## src/rtl/seq_prio_enc.sv

```systemverilog
`default_nettype none
// ============================================================================
//  Module   : seq_prio_enc
//  Purpose  : Sequential priority encoder. Requests on y_in are captured into
//             a pending register; the highest-index pending bit is presented
//             as an encoded index with a valid/ready handshake. Accepted bits
//             are cleared, accepts are counted, and a sticky flag records any
//             request that lands on a bit which is already pending.
//  Revision : 1.0 - initial release
// ----------------------------------------------------------------------------
//  Ports
//    clk      in   1   rising-edge clock
//    rst_n    in   1   asynchronous active-low reset
//    y_in     in   N   request lines (multi-hot allowed), sampled every edge
//    rdy      in   1   consumer ready; accept = v & rdy
//    ovf_clr  in   1   synchronous clear of ovf (a new overflow wins)
//    I        out  W   encoded index of the presented request
//    v        out  1   I is valid
//    pend     out  N   pending-request register
//    ovf      out  1   sticky overflow flag
//    cnt      out  8   accepted-code counter, wraps 255 -> 0
// ============================================================================
module seq_prio_enc #(
  parameter int N = 4,
  parameter int W = 2
) (
  input  logic         clk,
  input  logic         rst_n,
  input  logic [N-1:0] y_in,
  input  logic         rdy,
  input  logic         ovf_clr,
  output logic [W-1:0] I,
  output logic         v,
  output logic [N-1:0] pend,
  output logic         ovf,
  output logic [7:0]   cnt
);

  localparam logic [0:0] S_IDLE    = 1'b0;
  localparam logic [0:0] S_PRESENT = 1'b1;

  logic [0:0]   r_state;
  logic [0:0]   w_state_nxt;
  logic [W-1:0] r_idx;
  logic [N-1:0] r_pend;
  logic         r_ovf;
  logic [7:0]   r_cnt;

  logic         w_v;
  logic         w_accept;
  logic [N-1:0] w_clr_mask;
  logic [N-1:0] w_pend_nxt;
  logic [N-1:0] w_src;
  logic         w_load;
  logic         w_ovf_set;

  // Highest-index set bit wins; an all-zero vector encodes to 0.
  function automatic logic [W-1:0] f_prio(input logic [N-1:0] vec);
    logic [W-1:0] res;
    res = '0;
    for (int k = 0; k < N; k++) begin
      if (vec[k]) res = W'(k);
    end
    return res;
  endfunction

  assign w_accept   = w_v & rdy;
  assign w_clr_mask = w_accept ? ({{(N-1){1'b0}}, 1'b1} << r_idx) : '0;
  // A fresh request on the bit being cleared survives (set beats clear).
  assign w_pend_nxt = (r_pend & ~w_clr_mask) | y_in;
  assign w_ovf_set  = |(y_in & r_pend & ~w_clr_mask);

  // From IDLE the code comes from the registered pend (one cycle after it
  // becomes nonzero); on an accept it comes from the post-clear vector so
  // the next code follows on the very next cycle without a bubble.
  assign w_src  = (r_state == S_IDLE) ? r_pend : w_pend_nxt;
  assign w_load = (r_state == S_IDLE) ? (|r_pend) : (w_accept & (|w_pend_nxt));

  // --------------------------------------------------------------------------
  // FSM: state register
  // --------------------------------------------------------------------------
  always_ff @(posedge clk or negedge rst_n) begin
    if (!rst_n) begin
      r_state <= S_IDLE;
    end else begin
      r_state <= w_state_nxt;
    end
  end

  // --------------------------------------------------------------------------
  // FSM: next-state logic
  // --------------------------------------------------------------------------
  always_comb begin
    w_state_nxt = r_state;
    case (r_state)
      S_IDLE: begin
        if (|r_pend) w_state_nxt = S_PRESENT;
      end
      S_PRESENT: begin
        // The presented code is held until accepted; no preemption.
        if (w_accept && !(|w_pend_nxt)) w_state_nxt = S_IDLE;
      end
      default: w_state_nxt = S_IDLE;
    endcase
  end

  // --------------------------------------------------------------------------
  // FSM: output logic
  // --------------------------------------------------------------------------
  always_comb begin
    w_v = 1'b0;
    case (r_state)
      S_PRESENT: w_v = 1'b1;
      default:   w_v = 1'b0;
    endcase
  end

  // --------------------------------------------------------------------------
  // Datapath registers
  // --------------------------------------------------------------------------
  always_ff @(posedge clk or negedge rst_n) begin
    if (!rst_n) begin
      r_idx <= '0;
    end else if (w_load) begin
      r_idx <= f_prio(w_src);
    end
  end

  always_ff @(posedge clk or negedge rst_n) begin
    if (!rst_n) begin
      r_pend <= '0;
    end else begin
      r_pend <= w_pend_nxt;
    end
  end

  always_ff @(posedge clk or negedge rst_n) begin
    if (!rst_n) begin
      r_ovf <= 1'b0;
    end else if (w_ovf_set) begin
      r_ovf <= 1'b1;
    end else if (ovf_clr) begin
      r_ovf <= 1'b0;
    end
  end

  always_ff @(posedge clk or negedge rst_n) begin
    if (!rst_n) begin
      r_cnt <= 8'd0;
    end else if (w_accept) begin
      r_cnt <= r_cnt + 8'd1;
    end
  end

  assign I    = r_idx;
  assign v    = w_v;
  assign pend = r_pend;
  assign ovf  = r_ovf;
  assign cnt  = r_cnt;

endmodule
`default_nettype wire

```

## config.mk

```make
export PLATFORM = ihp-sg13g2
export DESIGN_NAME = seq_prio_enc
export DESIGN_NICKNAME = d
export VERILOG_FILES = /design/src/rtl/seq_prio_enc.sv
export SDC_FILE = /design/constraint.sdc
export NUM_CORES = 1
export LEC_CHECK = 0
export BUFFER_PORTS_ARGS = -buffer_cell sg13g2_buf_2
export CORE_AREA = 35 35 98 101
export DETAILED_ROUTE_END_ITERATION = 7
export DIE_AREA = 0 0 133 136
export PLACE_DENSITY = 0.66
export SETUP_SLACK_MARGIN = 0.05
export SLEW_MARGIN = 20
export SYNTH_ARGS = -nofsm -noshare
export SYNTH_HDL_FRONTEND = slang
export SYNTH_SLANG_ARGS = --single-unit
```

## constraint.sdc

```tcl
create_clock -name clk -period 1.2 [get_ports clk]
set_input_delay 0.06 -clock clk [delete_from_list [all_inputs] [get_ports clk]]
set_output_delay 0.06 -clock clk [all_outputs]
set_load 0.02 [all_outputs]
```

==> results_dict.tcl, run 1 <==
set metrics [dict create \
    diodes 0 \
    setup_violations 0 \
    final.min_clock_period_ps 1120 \
    syn_area_um2 1570 \
    slew_violations 0 \
    yosysTopAreaCell "dfrbpq_1" \
    slew_headroom_pct 89.9 \
    fp.dieW_um 133 \
    io_buffers 23 \
    hpwl_um 2760 \
    ys_types 25 \
    drv_fanout 0 \
    cpPeakStageDelay_ps 260 \
    finClkSkew_ps 13.4 \
    grt_pass1_vias 763 \
    viasPerCell 6.30 \
    cp-end-kind "flip-flop" \
    whs_ps 62.5 \
    nNetsFinal 136 \
    drtIter0Drc 33 \
    path_cells "and2_2 > a21oi_2 > nor4_2 > a21oi_1 > nor3_1" \
    fmax_ghz 0.895 \
    cp_slowest_cell "nor4_2" \
    wirelength_um 3560 \
    cp.required_ps 1250 \
    dieArea_um2 18100 \
    critPathKind "reg -> reg" \
    synth_warnings 1 \
    path_buf_inv 0 \
    cts_tree "built" \
    synth_fp_nets 99 \
    drive_above_1_share_pct 31.0 \
    first_pass_iters 4 \
    cts_made_buffers 5 \
    ant_nets 0 \
    cp.arrival_ps 1170 \
    initial_core_util_pct 41.2 \
    htree_num_levels 2 \
    tns_ps 0 \
    drv_cap 0 \
    cpLargestDelayFamily "simple AND/OR/NAND/NOR gates" \
    wl_per_cell_um 28.3 \
    seq_area_frac_synth_pct 50.1 \
    track_usage_pct 2.67 \
    grt_max_degree 9 \
    avgSynthCellArea_um2 17.2 \
    vias 794 \
    synth_top_cell_area_share_pct 50.1 \
    fp.dieH_um 136 \
    ys_top_cells_by_count "dfrbpq_1, inv_1, nand2_1, nand3_1" \
    max-vdd-ir-drop_mv 8.12 \
    overflow 0 \
    post-synth-top-count-cell "dfrbpq_1" \
    finalHoldViolCount 0 \
    worst_pin_slew_ps 252 \
    core_area_um2 3800 \
    rows 16 \
    antenna_found_initial 0 \
    synth.top_cells.by_area "dfrbpq_1, xnor2_1, nand3_1" \
    hold_class "in -> reg" \
    outcome "finished, final reports clean" \
    ys_ff_latch 16 \
    drc_errors 0 \
    period_share_pct 93.1 \
    rsz0062_at_grt "false" \
    clk_latency_ps 190 \
    cts-root-buf "buf_2" \
    start_kind "flip-flop" \
    clkTransAtPathRegs_ps 60 \
    leakage_uw 0.128 \
    cellPowerDensity_nw_per_um2 778 \
    ios 24 \
    grt_pass1_wl_um 5040 \
    cts_sinks 16 \
    yosys_most_used_dff "dfrbpq_1" \
    cp_max_fo 7 \
    syn_to_final_growth_pct 19.0 \
    gp_congestion 0.487 \
    syn_inst 91 \
    well_tap_count 0 \
    cts_buffer_depth 2 \
]
-- where the power goes --
group	internal [µW]	switching, µW
clock network	82.6	123
logic	135	175
registers	851	81.7
-- kinds of logic (layout without fill, tap and decap cells) --
| kind of cell | after synthesis | after routing | synth area share [%] |
|---|---|---|---|
| flip-flops | 16 | 16 | 50.1 |
| XOR/XNOR | 8 | 8 | 7.42 |
| AND/OR/NAND/NOR | 41 | 41 | 25.6 |
| buffers and inverters | 9 | 44 | 5.45 |
| AO/OA/AOI/OAI | 17 | 17 | 11.5 |
-- layout make-up --
type / instances / area (µm²)
Fill cell: 235 / 1940
Clock buffer: 5 / 45.4
Timing Repair Buffer: 32 / 274
Multi-Input combinational cell: 66 / 717
Sequential cell: 16 / 789
Inverter: 7 / 38.1
-- layout by cell type, fill, tap and decap left out --
cell type,n
buf_2,28
dfrbpq_1,13
buf_1,9
inv_1,7
nand2_1,7
nand3_1,7
o21ai_1,6
xnor2_1,6
nand4_1,5
or2_1,4
dfrbpq_2,3
a21o_1,3
nand2b_1,3
nor2b_1,3
nor4_2,3
a21oi_1,3
nor2_1,2
a21oi_2,2
and2_1,2
a22oi_1,2
xor2_1,2
and2_2,1
nor2b_2,1
and4_1,1
nor3_1,1
nor2_2,1
a221oi_1,1
-- metal layers --
metal,up-vias,track usage [%],wire length (µm)
Metal1,400,-,-
Metal2,372,5.60,1700
Metal3,22,5.10,1800
Metal4,0,0,58
Metal5,-,0,0
-- repair_timing --
action,CTS,global route
hold buffers,0,0
setup buffers,0,5
pin swaps,1,7
endpoints found under the setup margin,1,4
gates resized for setup,1,5
-- sequential cells by signal, indices dropped and copies added, names as in the netlist --
| name | flops |
|---|---|
| ovf | 1 |
| cnt | 8 |
| r_state | 1 |
| I | 2 |
| pend | 4 |
-- final timing paths --
path | startpoint | endpoint | slack [ps] | cells past startpoint
setup / recovery | r_state$_DFF_PN0_ | I[1]$_DFFE_PN0P_ | 80 | 5
hold / removal | y_in[0] | pend[0]$_DFF_PN0_ | 60 | 2
hold reg to reg | cnt[7]$_DFFE_PN0P_ | cnt[7]$_DFFE_PN0P_ | 280 | 1
setup reg to reg | r_state$_DFF_PN0_ | I[1]$_DFFE_PN0P_ | 80 | 5
min in group asynchronous | rst_n | I[0]$_DFFE_PN0P_ | 70 | 1
max in group asynchronous | rst_n | cnt[5]$_DFFE_PN0P_ | 820 | 2
-- stage by stage --
stage | cell area (µm²) | std cells | total power (µW) | setup WS (ps) | util, %
final | 1860 | 126 | 1450 | 82.2 | 49.0
after global routing | 1860 | 126 | 1520 | 23.0 | 49.0
after CTS | 1800 | 121 | 1460 | 52.2 | 47.4
after detailed placement | 1760 | 116 | 1250 | 73.6 | 46.2
after global placement | 1760 | 116 | 1250 | 79.8 | 46.2
after floorplan | 1570 | 91 | 1100 | 69.2 | -
Power figures use the tool's default switching activity.
==> inputs of run 2 (changes only) <==
--- a/config.mk
+++ b/config.mk
@@ -7,9 +7,11 @@
 export LEC_CHECK = 0
 export BUFFER_PORTS_ARGS = -buffer_cell sg13g2_buf_2
 export CORE_AREA = 35 35 98 101
+export CTS_CLUSTER_DIAMETER = 60
 export DETAILED_ROUTE_END_ITERATION = 7
 export DIE_AREA = 0 0 133 136
 export PLACE_DENSITY = 0.66
+export REMOVE_ABC_BUFFERS = 1
 export SETUP_SLACK_MARGIN = 0.05
 export SLEW_MARGIN = 20
 export SYNTH_ARGS = -nofsm -noshare
==> results_dict.tcl, run 2 (synthesis gave the netlist of run 1 again) <==
set metrics [dict create \
    outcome "finished, final reports clean" \
    slew_headroom_pct 90.8 \
    min_to "pend[1]$_DFF_PN0_" \
    ctsHoldBuffers 0 \
    rsz0062_at_grt "true" \
    ant_nets 0 \
    final_cell_mix "buf_2, dfrbpq_1, buf_1" \
    grt_max_degree 9 \
    drv_fanout 0 \
    clkTransAtPathRegs_ps 40 \
    path_cells "buf_8 > nand4_1 > and2_2 > nor4_2 > and4_1 > nor3_1" \
    ios 24 \
    final.min_clock_period_ps 1110 \
    overflow 0 \
    min_path_cells 3 \
    switchingPower_uw 350 \
    clk_latency_ps 170 \
    rows 16 \
    leakage_uw 0.125 \
    r2r-start "r_state$_DFF_PN0_" \
    cts-root-buf "buf_2" \
    hold_class "in -> reg" \
    grt_pass1_wl_um 4910 \
    initial_core_util_pct 41.2 \
    wl_per_cell_um 26.3 \
    slew_violations 0 \
    ff2ff_setup_slack_ps 90 \
    syn_to_final_growth_pct 23.4 \
    cp.arrival_ps 1170 \
    drc_errors 0 \
    fp.dieW_um 133 \
    switching_share_pct 24.5 \
    max-vdd-ir-drop_mv 3.34 \
    finalHoldViolCount 0 \
    p_seq_share_pct 65.1 \
    cp.required_ps 1260 \
    cellPowerDensity_nw_per_um2 738 \
    cpLargestDelayFamily "simple AND/OR/NAND/NOR gates" \
    reg2reg_to "I[1]$_DFFE_PN0P_" \
    internal_power_uw 1080 \
    tns_ps 0 \
    hp-start "y_in[1]" \
    nNetsFinal 142 \
    well_tap_count 0 \
    setup_violations 0 \
    report.power.total_uw 1430 \
    rr_worst_depth 6 \
    start_kind "flip-flop" \
    drtIter0Drc 44 \
    wirelength_um 3470 \
    gp_congestion 0.507 \
    drv_cap 0 \
    track_usage_pct 2.54 \
    htree_num_levels 2 \
    path_buf_inv 1 \
    first_pass_iters 4 \
    io_buffers 23 \
    cts_buffer_depth 2 \
    cpPeakStageDelay_ps 210 \
    drive_above_1_share_pct 31.8 \
    cts_sinks 16 \
    hpwl_um 2780 \
    cp-end-kind "flip-flop" \
    dieArea_um2 18100 \
    viasPerCell 5.80 \
    startpoint "r_state$_DFF_PN0_" \
    power_frac_clock_pct 12.9 \
    critPathKind "reg -> reg" \
    antenna_found_initial 0 \
    core_area_um2 3800 \
    final_common_cell "buf_2" \
    cts_tree "built" \
    fp.dieH_um 136 \
    finClkSkew_ps 2.92 \
    vias 765 \
    cp_max_fo 4 \
    cp_slowest_cell "nor4_2" \
    grt_pass1_vias 773 \
    period_share_pct 92.6 \
    fmax_ghz 0.900 \
    diodes 0 \
    worst_pin_slew_ps 231 \
    combPwrFrac_pct 21.9 \
    largest_reg_flops 8 \
    cts_made_buffers 5 \
]
[run 2: area by class of cell]
cell class / instances / area [µm²]
fill: 241 / 1870
sequential: 16 / 789
multi-input combinational: 66 / 708
clock buffer: 5 / 45.4
timing repair buffer: 38 / 352
inverter: 7 / 38.1
[run 2: worst register-to-register path, stage by stage, from the launching register on]
cell and delay, ps:
dfrbpq_2 200, buf_8 70, nand4_1 140, and2_2 140, nor4_2 210, and4_1 200, nor3_1 40
[run 2: timing repair]
item / 4_1_cts / 5_1_grt
endpoints found under the setup margin: 2 / 3
pin swaps: 0 / 8
gates resized for setup: 2 / 6
setup buffers: 0 / 10
[run 2: power by group through the flow]
| stage | clock, µW | combinational (µW) | sequential (µW) |
|---|---|---|---|
| floorplan | 0 | 105 | 992 |
| global placement | 0 | 308 | 940 |
| detailed placement | 0 | 312 | 941 |
| CTS | 192 | 314 | 932 |
| global route | 208 | 347 | 941 |
| finish | 184 | 313 | 929 |
[run 2: through the flow]
step           utilization (%)  hold WS (ps)  instances  cell area (µm²)  worst slack, ps
6_report                  50.8          84.9        132             1930             88.5
5_1_grt                   50.8          75.8        132             1930             26.6
4_1_cts                   48.2          78.3        122             1830             76.0
3_5_place_dp              46.9           263        117             1780             52.2
3_3_place_gp              46.9           257        117             1780             98.1
2_1_floorplan                -           157         89             1520             79.7
[run 2: how the worst max path moves through the flow]
stage / end / slack [ps] / cells past startpoint
after global routing: I[0]$_DFFE_PN0P_ / 30 / 6
after CTS: I[0]$_DFFE_PN0P_ / 80 / 5
after floorplan: cnt[7]$_DFFE_PN0P_ / 80 / 5
after global placement: I[1]$_DFFE_PN0P_ / 100 / 5
after detailed placement: I[0]$_DFFE_PN0P_ / 50 / 5
final: I[1]$_DFFE_PN0P_ / 90 / 6
[run 2: per-layer routing]
| metal | part of all wire [%] | track usage (%) | wire length (µm) |
|---|---|---|---|
| Metal2 | 45 | 5.22 | 1570 |
| Metal3 | 53 | 4.92 | 1840 |
| Metal4 | 1.5 | 0.0254 | 51 |
| Metal5 | 0 | 0 | 0 |
==> inputs of run 3 (changes only) <==
==> constraint.sdc (replaced) <==
create_clock -name clk -period 1.08 [get_ports clk]
set_input_delay 0.054 -clock clk [delete_from_list [all_inputs] [get_ports clk]]
set_output_delay 0.054 -clock clk [all_outputs]
set_load 0.02 [all_outputs]
==> results_dict.tcl, run 3 (synthesis gave the netlist of run 1 again) <==
set metrics [dict create \
    drc_errors 0 \
    r2r-start "r_state$_DFF_PN0_" \
    syn_to_final_growth_pct 22.4 \
    hold_class "in -> async" \
    finClkSkew_ps 2.81 \
    critPathKind "reg -> reg" \
    wl_metal4_um 31 \
    drv_cap 0 \
    core_area_um2 3800 \
    outcome "finished, final reports clean" \
    initial_core_util_pct 41.2 \
    wl_per_cell_um 26.9 \
    n_fill_cell 238 \
    grt_max_degree 9 \
    cp-end-kind "flip-flop" \
    placed_area_um2 1790 \
    setup_violations 0 \
    cp.required_ps 1150 \
    final_common_cell "buf_2" \
    rr_worst_depth 5 \
    io_buffers 23 \
    leakage_uw 0.125 \
    finalHoldViolCount 0 \
    first_pass_iters 4 \
    fin_area_um2 1920 \
    well_tap_count 0 \
    worst_pin_slew_ps 241 \
    regArea_um2 789 \
    htree_num_levels 2 \
    start_kind "flip-flop" \
    track_usage_pct 2.76 \
    final.min_clock_period_ps 1040 \
    cts_tree "built" \
    viasPerCell 6.05 \
    slew_violations 0 \
    metal4_usage_pct 0 \
    drv_fanout 0 \
    grt.busiest_layer "Metal2" \
    cts_sinks 16 \
    multi_input_area_um2 728 \
    cts-root-buf "buf_2" \
    vias 792 \
    max-vdd-ir-drop_mv 4.57 \
    metal2Wirelength_um 1560 \
    wirelength_um 3520 \
    gp_congestion 0.500 \
    clkTransAtPathRegs_ps 50 \
    dieArea_um2 18100 \
    ant_nets 0 \
    cts_buffer_depth 2 \
    fp.dieW_um 133 \
    ios 24 \
    fp.dieH_um 136 \
    largest_reg_flops 8 \
    diodes 0 \
    cp_max_fo 8 \
    hpwl_um 2800 \
    cp.arrival_ps 1110 \
    antenna_found_initial 0 \
    fmax_ghz 0.965 \
    wl_metal3_um 1930 \
    final_cell_mix "buf_2, dfrbpq_1, buf_1" \
    drive_above_1_share_pct 33.6 \
    cellPowerDensity_nw_per_um2 839 \
    drtIter0Drc 52 \
    nNetsFinal 141 \
    final_core_util_pct 50.4 \
    overflow 0 \
    slew_headroom_pct 90.4 \
    grt_pass1_vias 778 \
    period_share_pct 95.9 \
    reg2reg_to "I[1]$_DFFE_PN0P_" \
    clk_latency_ps 190 \
    rsz0062_at_grt "true" \
    grt_pass1_wl_um 5180 \
    ff2ff_setup_slack_ps 40 \
    rows 16 \
    metal3_usage_pct 5.22 \
    metal2_usage_pct 5.88 \
    cts_made_buffers 5 \
]
==> run 3: cell types whose count changed in the layout (fill, tap and decap cells not counted) <==
cell,change
and2_1,+1
nor3_2,+1
nand2_2,+1
nor4_2,+1
and2_2,-1
buf_1,-1
buf_2,+2
buf_8,-2
nor3_1,-1
nor4_1,-1
nand2_1,-1
==> run 3: layout make-up <==
class | instances | share of cell area, %
sequential | 16 | 41.2
multi-input combinational | 66 | 38.0
timing repair buffer | 37 | 16.5
clock buffer | 5 | 2.37
inverter | 7 | 1.99
==> run 3: how the worst max path moves through the flow <==
stage	startpoint	endpoint	slack [ps]	cells past startpoint
after floorplan	r_state$_DFF_PN0_	cnt[7]$_DFFE_PN0P_	-40	5
after CTS	I[1]$_DFFE_PN0P_	I[1]$_DFFE_PN0P_	50	5
after global placement	I[0]$_DFFE_PN0P_	I[1]$_DFFE_PN0P_	50	5
after detailed placement	I[1]$_DFFE_PN0P_	I[1]$_DFFE_PN0P_	9	5
after global routing	r_state$_DFF_PN0_	I[0]$_DFFE_PN0P_	-20	6
final	r_state$_DFF_PN0_	I[1]$_DFFE_PN0P_	40	5
==> run 3: what timing repair did <==
action / CTS / global route
setup buffers: 4 / 1
hold buffers: 0 / 0
setup endpoints to repair: 5 / 5
resized for setup: 6 / 5
pin swaps: 5 / 10
==> run 3: critical path, cell delays in order, from the launching register on <==
cell and delay, ps:
dfrbpq_2 210, and2_2 160, a21oi_2 80, nor4_2 210, and4_1 220, nor3_2 50
==> run 3: routing by layer <==
layer | up-vias | part of all wire [%]
Metal2 | 375 | 44
Metal5 | - | 0
Metal3 | 7 | 55
Metal4 | 0 | 0.88
Metal1 | 410 | -
==> run 3: through the flow <==
stage	instances	hold WS [ps]	TNS [ps]	total power [µW]	setup WS, ps
global placement	121	242	0	1390	46.8
global route	131	24.4	-26.4	1690	-18.6
floorplan	89	151	-66.6	1220	-40.3
finish	131	50.8	0	1610	43.8
CTS	130	42.3	0	1630	52.2
detailed placement	121	240	0	1400	9.29
==> run 3: where the power goes <==
group          total [µW]  internal, µW  switching, µW
Combinational         351           158            194
Sequential           1040           946           91.1
Clock                 219          91.4            127
